[src/rtl/rr_mux_arbiter.sv]
// Round-robin arbiter sharing one WIDTH-bit datapath between INPUTS requesters.
// A grant is held for a whole burst; ownership passes on only after a last beat.
module rr_mux_arbiter #(
   parameter  int WIDTH  = 8,
   parameter  int INPUTS = 4,
   localparam int WSEL   = $clog2(INPUTS)
) (
   input  logic                    clk,
   input  logic                    rst_n,
   input  logic [INPUTS-1:0]       req_valid,
   input  logic [INPUTS-1:0]       req_last,
   input  logic [WIDTH*INPUTS-1:0] req_data,
   output logic [INPUTS-1:0]       req_ready,
   output logic                    out_valid,
   output logic                    out_last,
   output logic [WIDTH-1:0]        out_data,
   input  logic                    out_ready,
   output logic [WSEL-1:0]         grant,
   output logic                    busy
);

   typedef enum logic {IDLE = 1'b0, OWN = 1'b1} state_t;

   state_t            state;
   state_t            state_nxt;
   logic [WSEL-1:0]   ptr;
   logic [WSEL-1:0]   pick;
   logic [WSEL-1:0]   idx;
   logic              found;
   logic              any_req;
   logic              xfer;

   assign any_req = |req_valid;
   assign xfer    = out_valid & out_ready;

   // Search starts at ptr; WSEL-bit addition wraps INPUTS-1 back to 0.
   always_comb begin
      pick  = ptr;
      idx   = ptr;
      found = 1'b0;
      for (int k = 0; k < INPUTS; k++) begin
         idx = ptr + WSEL'(k);
         if (!found && req_valid[idx]) begin
            pick  = idx;
            found = 1'b1;
         end
      end
   end

   always_ff @(posedge clk or negedge rst_n) begin
      if (!rst_n) begin
         state <= IDLE;
         grant <= '0;
         ptr   <= '0;
      end else begin
         state <= state_nxt;
         if (state == IDLE && any_req)
            grant <= pick;
         if (state == OWN && xfer && out_last)
            ptr <= grant + WSEL'(1);
      end
   end

   always_comb begin
      state_nxt = state;
      case (state)
         IDLE: if (any_req) state_nxt = OWN;
         OWN:  if (xfer && out_last) state_nxt = IDLE;
         default: state_nxt = IDLE;
      endcase
   end

   // Handshake: a beat moves on a rising edge where out_valid and out_ready are
   // both high; the owner sees that same edge as req_valid & req_ready. Only the
   // owner's ready is ever driven, and only while the grant is held.
   always_comb begin
      out_valid = 1'b0;
      req_ready = '0;
      busy      = (state == OWN);
      out_last  = req_last[grant];
      out_data  = req_data[WIDTH*grant +: WIDTH];
      if (state == OWN) begin
         out_valid        = req_valid[grant];
         req_ready[grant] = out_ready;
      end
   end

endmodule
[config.mk]
export PLATFORM = asap7
export DESIGN_NAME = rr_mux_arbiter
export DESIGN_NICKNAME = d
export VERILOG_FILES = /design/src/rtl/rr_mux_arbiter.sv
export SDC_FILE = /design/constraint.sdc
export NUM_CORES = 1
export LEC_CHECK = 0
export BUFFER_PORTS_ARGS = -buffer_cell BUFx4_ASAP7_75t_R
export CORE_MARGIN = 1
export CORE_UTILIZATION = 47
export CORNER = BC
export CTS_CLUSTER_SIZE = 28
export DETAILED_ROUTE_END_ITERATION = 16
export PLACE_DENSITY_LB_ADDON = 0.05
export SYNTH_ARGS = -nofsm -noshare
export SYNTH_HDL_FRONTEND = slang
export SYNTH_SLANG_ARGS = --single-unit
[constraint.sdc]
# times in ps, capacitances in fF
create_clock -name clk -period 420 [get_ports clk]
set_clock_uncertainty 15 [all_clocks]
set_input_delay 21 -clock clk [delete_from_list [all_inputs] [get_ports clk]]
set_output_delay 21 -clock clk [all_outputs]
set_load 1 [all_outputs]
==> flow_summary.yaml, run 1 <==
run_status:
  status: "complete, no violations"
finish:
  final_cell_mix: "59 x BUFx4, 18 x AO21x1, 17 x AND2x2"
  fillers: 134
  final_common_cell: "BUFx4"
  area_delta_synth_final_pct: 64.0
  register_area_um2: 1.90
  multiInputGateArea_um2: 8.33
  fin_nets: 218
  diodes: 0
  layout-drive-gt1-share_pct: 62.1
  final_cells: 208
sta:
  maxSlewViolCount: 0
  tns_ps: 0
  maxClockFrequency_mhz: 3690
  fin_crit_ps: 271
  rsz0062_at_grt: "no"
  hold_viol_final: 0
  tightest_slew_ps: 91.7
  finalCritPeriodShare_pct: 64.6
  setup_viol: 0
  maxSlewHeadroom_pct: 71.3
synthesis:
  synth-seq-cells: 5
  synth_cells: 110
  netlist_area_um2: 11.3
  ys_seq_area_share_pct: 16.8
  ys_types: 23
  avgSynthCellArea_um2: 0.102
  ys_warn_count: 1
global_routing:
  grt_overflow_total: 0
  grt_pass1_vias: 1282
  grt_pass1_wl_um: 524
  grt_max_degree: 31
  grtUsageTotal_pct: 8.26
floorplan:
  coreArea_um2: 22.3
  start_util_pct: 50.5
  row_count: 17
  fp.dieH_um: 6.89
  die_width_um: 6.89
  io_pins: 60
  dieArea_um2: 47.5
worst_setup_path:
  crit_required_ps: 384
  cp-end-kind: "output port"
  cp.depth: 5
  path_max_fanout: 16
  r2r_cells: 5
  path_cells: "INVx1 > OA211x2 > OR3x1 > INVx1 > BUFx4"
  max_stage_delay_ps: 74
  arrival_ps: 235
  cpLargestDelayFamily: "flip-flops"
  worst-path-buf-inv: 3
  crit_type: "register to output port"
  crit_slowest_cell: "DFFASRHQNx1"
  crit_top_cell: "INVx1"
  startpoint_type: "register"
clocking:
  h-tree-depth: 1
  clk_pin_slew_ps: 9
  clock_path_buffers: 2
  post-cts-setup-buffers: 0
  cts_buffers: 3
  cts_sinks: 5
  cts-root-buf: "BUFx2"
  clk_latency_ps: 26
  cts_tree: "built"
routing:
  finalWirelength_um: 308
  drt_iter0_drc: 31
  wl_per_cell_um: 1.48
  firstDrtPassIters: 2
  remaining_drc_errors: 0
  ant_nets: 0
  avgViaCountPerCell: 5.84
  via_count: 1214
power_and_ir_drop:
  power_density_mw_per_mm2: 17800
  vdd_ir_drop_max_mv: 9.30
  p_leak_nw: 12.0
job:
  max_cap_violations: 0
place:
  dp_cells: 202
  dp_hpwl_um: 271
  port_buffers: 59
  place_congestion: 0.495
hold_path:
  hp-class: "input port to async pin"
==> cells by family (layout without fill, tap and decap cells) <==
family                 Yosys count  count (layout)  share of synthesized area [%]
AND/OR/NAND/NOR                 45              45                           35.5
other                            1               5                          0.389
buffers and inverters           17              77                           8.81
AO/OA/AOI/OAI                   41              41                           37.0
XOR/XNOR                         1               1                           1.42
flip-flops                       5               5                           16.8
==> cell type report <==
cell class / instances / share of cell area (%)
clock buffer: 4 / 1.58
inverter: 11 / 2.61
multi-input combinational: 87 / 45.1
sequential: 5 / 10.3
tap: 34 / 5.37
tie: 5 / 1.18
timing repair buffer: 62 / 33.9
==> path summary, 6_finish.rpt <==
kind                               from         to  slack [ps]
max                            grant[1]  out_valid         149
min                               rst_n     ptr[1]           2
max reg2reg                    grant[1]     ptr[0]         154
min reg2reg                      ptr[1]     ptr[1]          41
max in group asynchronous         rst_n     ptr[0]         376
min in group clk           req_valid[1]   grant[1]           8
==> timing repair <==
| item | in CTS | in global routing |
|---|---|---|
| resized for setup | 0 | 0 |
| hold buffers | 2 | 0 |
| endpoints found under the hold margin | 5 | 0 |
==> metal layers <==
metal  GRT usage (%)  vias up  wire (µm)
M1                 -      498          -
M6                 0        0          0
M3              18.2       91        157
M4              2.32       40         25
M2              13.9      585         88
M7                 0        -          0
M5              5.87        0         36
==> metrics by stage <==
step / hold slack (ps) / worst slack [ps] / power, W / instance area, µm² / utilization (%)
2_1_floorplan: -10.9 / 223 / 0.000232 / 11.4 / -
3_3_place_gp: 5.87 / 160 / 0.000308 / 18.0 / 80.8
3_5_place_dp: 6.08 / 156 / 0.000311 / 18.0 / 80.8
4_1_cts: 2.35 / 148 / 0.000331 / 18.5 / 82.7
5_1_grt: 2.26 / 137 / 0.000342 / 18.5 / 82.7
6_report: 2.23 / 149 / 0.000329 / 18.5 / 82.7
==> sequential cells by signal (all words and copies together) (netlist names) <==
register  cells
busy          1
grant         2
ptr           2
==> power by group <==
part           switching [W]  internal [W]
combinational      0.0000983      0.000166
clock             0.00000718     0.0000125
sequential         0.0000141     0.0000307
total               0.000120      0.000209
==> worst reg2reg max path, stage by stage, from the launching register on <==
cell and delay (ps):
DFFASRHQNx1 74, INVx1 44, OA211x2 47, OR5x1 43
NAND2x1 12, OA21x2 17
==> synthesized netlist by cell type, drive strengths merged <==
cell type	number	area, µm²
AND2	17	1.49
AND3	3	0.262
AO21	18	1.57
AO22	2	0.262
AO221	1	0.146
AO32	1	0.117
AOI21	1	0.117
AOI22	1	0.146
BUF	6	0.510
DFFASRHQN	5	1.90
INV	11	0.481
NAND2	11	0.962
NOR2	1	0.0875
OA21	12	1.22
OA211	4	0.467
OAI21	1	0.117
OR2	8	0.700
OR3	2	0.175
OR4	2	0.204
OR5	1	0.117
TIEHI	1	0.0437
XOR2	1	0.160
No activity file was read; power rests on OpenSTA's default activity.
==> run 2, diff against run 1 <==
- CORE_UTILIZATION: 47 -> 43
- clock period: 420 -> 280 ps (I/O delays scaled with it)
==> run 2 against run 1 <==
Sequential cell count stayed put. Critical endpoint is now out_data[3]. Clock power is 54% higher. Critical path type unchanged. Die area rose by 6.6%. Combinational power up 53%. First-iteration DRC count down 74%. Non-clock buffer count grew 4.
==> flow_summary.yaml, run 2 (synthesized netlist as in run 1, its figures left out) <==
sta:
  fin_crit_ps: 248
  tightest_slew_ps: 94.9
  rsz0062_at_grt: "no"
  maxClockFrequency_mhz: 4040
  finalCritPeriodShare_pct: 88.4
  maxSlewViolCount: 0
  hold_viol_final: 0
  hold_slack_ps: 5.79
  tns_ps: 0
  maxSlewHeadroom_pct: 70.4
  setup_viol: 0
clocking:
  post-cts-setup-buffers: 0
  cts-root-buf: "BUFx2"
  cts_buffers: 3
  cts.repair.resized: 0
  cts_sinks: 5
  clk_pin_slew_ps: 9
  h-tree-depth: 1
  cts_hold_buf: 4
  clock_path_buffers: 2
  clk_latency_ps: 27
  cts_tree: "built"
global_routing:
  grt_max_degree: 20
  top_usage_layer: "M3"
  grt.m3_usage_pct: 15.5
  grtUsagem4_pct: 4.76
  grt_util_m2_pct: 15.4
  grt_pass1_wl_um: 520
  grtUsageTotal_pct: 8.02
  grt_pass1_vias: 1268
  grt_overflow_total: 0
finish:
  fin_nets: 222
  layout-drive-gt1-share_pct: 62.9
  final_common_cell: "BUFx4"
  area_delta_synth_final_pct: 67.4
  final_cell_mix: "59 x BUFx4, 18 x AO21x1, 17 x AND2x2"
  diodes: 0
job:
  max_cap_violations: 0
worst_setup_path:
  arrival_ps: 219
  path_max_fanout: 19
  crit_type: "register to output port"
  crit_required_ps: 251
  cp-end-kind: "output port"
  r2r_cells: 6
  startpoint_type: "register"
routing:
  via_count: 1254
  ant_nets: 0
  remaining_drc_errors: 0
  wl_per_cell_um: 1.49
  avgViaCountPerCell: 5.86
  finalWirelength_um: 319
  firstDrtPassIters: 2
  drt_iter0_drc: 8
floorplan:
  coreArea_um2: 24.7
  die_width_um: 7.12
  row_count: 18
  fp.dieH_um: 7.12
  dieArea_um2: 50.6
  io_pins: 60
  start_util_pct: 45.6
power_and_ir_drop:
  power_density_mw_per_mm2: 26600
  vdd_ir_drop_max_mv: 10.0
  p_leak_nw: 12.3
place:
  port_buffers: 59
  place_congestion: 0.476
  dp_hpwl_um: 267
run_status:
  status: "complete, no violations"
hold_path:
  hp-class: "input port to async pin"
==> run 2: cell types whose count changed in the layout (fill, tap and decap cells not counted) <==
cell	previous run	this run
BUFx2	6	8
BUFx3	1	3
==> run 2: critical path, cell delays in order, from the launching register on <==
cell and delay, ps:
DFFASRHQNx1 62, INVx1 49, AO21x1 29, OR2x2 16, OA21x2 12, BUFx4 18
==> run 2: worst paths after layout <==
| path | end | slack (ps) | startpoint |
|---|---|---|---|
| setup reg to reg | ptr[1] | 57 | grant[0] |
| max in group asynchronous | busy | 232 | rst_n |
| setup / recovery | out_data[3] | 32 | grant[0] |
| hold reg to reg | ptr[1] | 40 | ptr[1] |
| min in group clk | grant[1] | 7 | req_valid[0] |
| hold / removal | ptr[0] | 6 | rst_n |
==> run 2: per-stage QoR <==
step                total power [W]  instances  utilization (%)  instance area (µm²)  setup slack (ps)
detailed placement         0.000472        206             74.0                 18.3              58.5
global placement           0.000468        206             74.0                 18.3              61.2
floorplan                  0.000348        114                -                 11.4              82.6
finish                     0.000502        214             76.4                 18.8              32.4
global route               0.000520        214             76.4                 18.8              26.1
CTS                        0.000504        214             76.4                 18.8              34.6
==> run 2: per-layer routing <==
layer	vias to the layer above	wire (µm)
M3	105	142
M4	33	47
M2	610	103
M1	506	-
M6	0	0
M5	0	25
M7	-	0
==> run 2: report_power, final <==
| group | total (W) | internal (W) | switching [W] |
|---|---|---|---|
| Sequential | 0.0000654 | 0.0000460 | 0.0000194 |
| Combinational | 0.000406 | 0.000255 | 0.000151 |
| Clock | 0.0000301 | 0.0000187 | 0.0000114 |
| Total | 0.000502 | 0.000320 | 0.000182 |
==> run 2: cell type report <==
type	count	area (µm²)
clock buffers	4	0.292
fillers	149	5.83
inverters	11	0.481
multi-input cells	87	8.33
flip-flops and latches	5	1.90
well taps	36	1.05
tie cells	5	0.219
repair buffers	66	6.58
==> run 3, diff against run 2 <==
- CTS_BUF_LIST: unset -> BUFx16f_ASAP7_75t_R
==> run 3 against run 2 <==
Sequential cell count stayed put. Non-clock buffer count fell by 1. Critical path depth is the same. Cell count shrank 0.47%. Die area did not move. Critical path type unchanged. Highest routed layer unchanged.
==> flow_summary.yaml, run 3 (synthesized netlist as in run 1, its figures left out) <==
routing:
  remaining_drc_errors: 0
  wl_per_cell_um: 1.52
  dr_wl_m4_um: 51
  drt_iter0_drc: 2
  drt-m2-wl_um: 103
  firstDrtPassIters: 2
  avgViaCountPerCell: 5.85
  finalWirelength_um: 323
  dr_wl_m3_um: 143
  via_count: 1247
  ant_nets: 0
sta:
  hold_slack_ps: 1.70
  tns_ps: 0
  maxSlewViolCount: 0
  finalCritPeriodShare_pct: 87.7
  tightest_slew_ps: 94.7
  maxSlewHeadroom_pct: 70.4
  hold_viol_final: 0
  fin_crit_ps: 246
  maxClockFrequency_mhz: 4070
  setup_viol: 0
  rsz0062_at_grt: "no"
clocking:
  clk_pin_slew_ps: 5
  cts_tree: "built"
  cts_hold_buf: 3
  cts-root-buf: "BUFx16f"
  h-tree-depth: 1
  cts_buffers: 3
  post-cts-setup-buffers: 0
  clk_latency_ps: 26
  cts_sinks: 5
  cts.repair.resized: 0
  clock_path_buffers: 2
global_routing:
  grtUsageTotal_pct: 7.98
  grt_pass1_wl_um: 524
  grt_pass1_vias: 1298
  grt_overflow_total: 0
  grt_max_degree: 20
finish:
  multiInputGateArea_um2: 8.33
  final_cell_mix: "59 x BUFx4, 18 x AO21x1, 17 x AND2x2"
  final_common_cell: "BUFx4"
  fin_util_pct: 79.0
  fin_nets: 221
  area_delta_synth_final_pct: 73.1
  diodes: 0
  final_cells: 213
  register_area_um2: 1.90
  fillers: 140
  layout-drive-gt1-share_pct: 62.1
worst_setup_path:
  rr_endpoint: "ptr[1]"
  crit_type: "register to output port"
  cpLargestDelayFamily: "buffers and inverters"
  r2r_cells: 6
  crit_required_ps: 251
  path_max_fanout: 19
  max_stage_delay_ps: 61
  path_cells: "INVx1 > AO21x1 > OR2x2 > OA21x2 > BUFx4"
  rr_startpoint: "grant[0]"
  startpoint_type: "register"
  worst-path-buf-inv: 2
  crit_slowest_cell: "DFFASRHQNx1"
  arrival_ps: 217
  cp-end-kind: "output port"
  reg2reg_slack_ps: 55
floorplan:
  start_util_pct: 45.6
  die_width_um: 7.12
  row_count: 18
  io_pins: 60
  coreArea_um2: 24.7
  dieArea_um2: 50.6
  fp.dieH_um: 7.12
place:
  place_congestion: 0.476
  dp_cells: 206
  dp_hpwl_um: 267
  port_buffers: 59
power_and_ir_drop:
  power_density_mw_per_mm2: 30300
  vdd_ir_drop_max_mv: 12.6
  total_power_w: 0.000589
  p_leak_nw: 13.1
hold_path:
  holdPathEnd: "grant[1]"
  hp-class: "input port to register"
  worstHoldPathCells: 3
  worstHoldStart: "req_valid[1]"
run_status:
  status: "complete, no violations"
job:
  max_cap_violations: 0
## run 3: cell count changes in the layout (fill, tap and decap cells not counted), sizes merged
cell	previous run	this run
INV	11	12
BUF	70	68
## run 3: final cells by class
type                            count  area share [%]
Clock buffer                        3            4.94
Clock inverter                      1           0.225
Inverter                           11            2.47
Multi-Input combinational cell     87            42.7
Sequential cell                     5            9.73
Tap cell                           36            5.39
Tie cell                            5            1.12
Timing Repair Buffer               65            33.4
## run 3: layer usage
layer	global-route usage (%)	share of wire, %
M7	0	0
M6	0	0
M5	3.07	7.4
M4	5.18	16
M3	15.8	44
M2	14.9	32
## run 3: worst max path at each step
stage                     startpoint     endpoint  slack (ps)  cells past startpoint
after CTS                   grant[0]  out_data[3]          36                      5
after global placement      grant[0]       ptr[1]          61                      6
final                       grant[0]  out_data[3]          34                      5
after detailed placement    grant[0]       ptr[1]          58                      6
after floorplan             grant[0]       ptr[0]          83                      6
after global routing        grant[0]  out_data[3]          28                      5
## run 3: worst reg2reg max path, delay by kind of cell (launching register included)
kind,cells,stage delay [ps]
and+or+nand+nor,3,63
DFF,1,61
AOI/OAI and AO/OA,2,45
buffers and inverters,1,28
## run 3: per-stage QoR
stage               setup slack (ps)  instance area [µm²]
floorplan                       82.6                 11.4
global placement                61.2                 18.3
finish                          34.3                 19.5
CTS                             36.4                 19.5
detailed placement              58.5                 18.3
global route                    28.3                 19.5
## run 3: power breakdown
group	internal (W)	total [W]	switching (W)
Clock	0.0000980	0.000118	0.0000199
Combinational	0.000255	0.000406	0.000151
Sequential	0.0000462	0.0000655	0.0000192
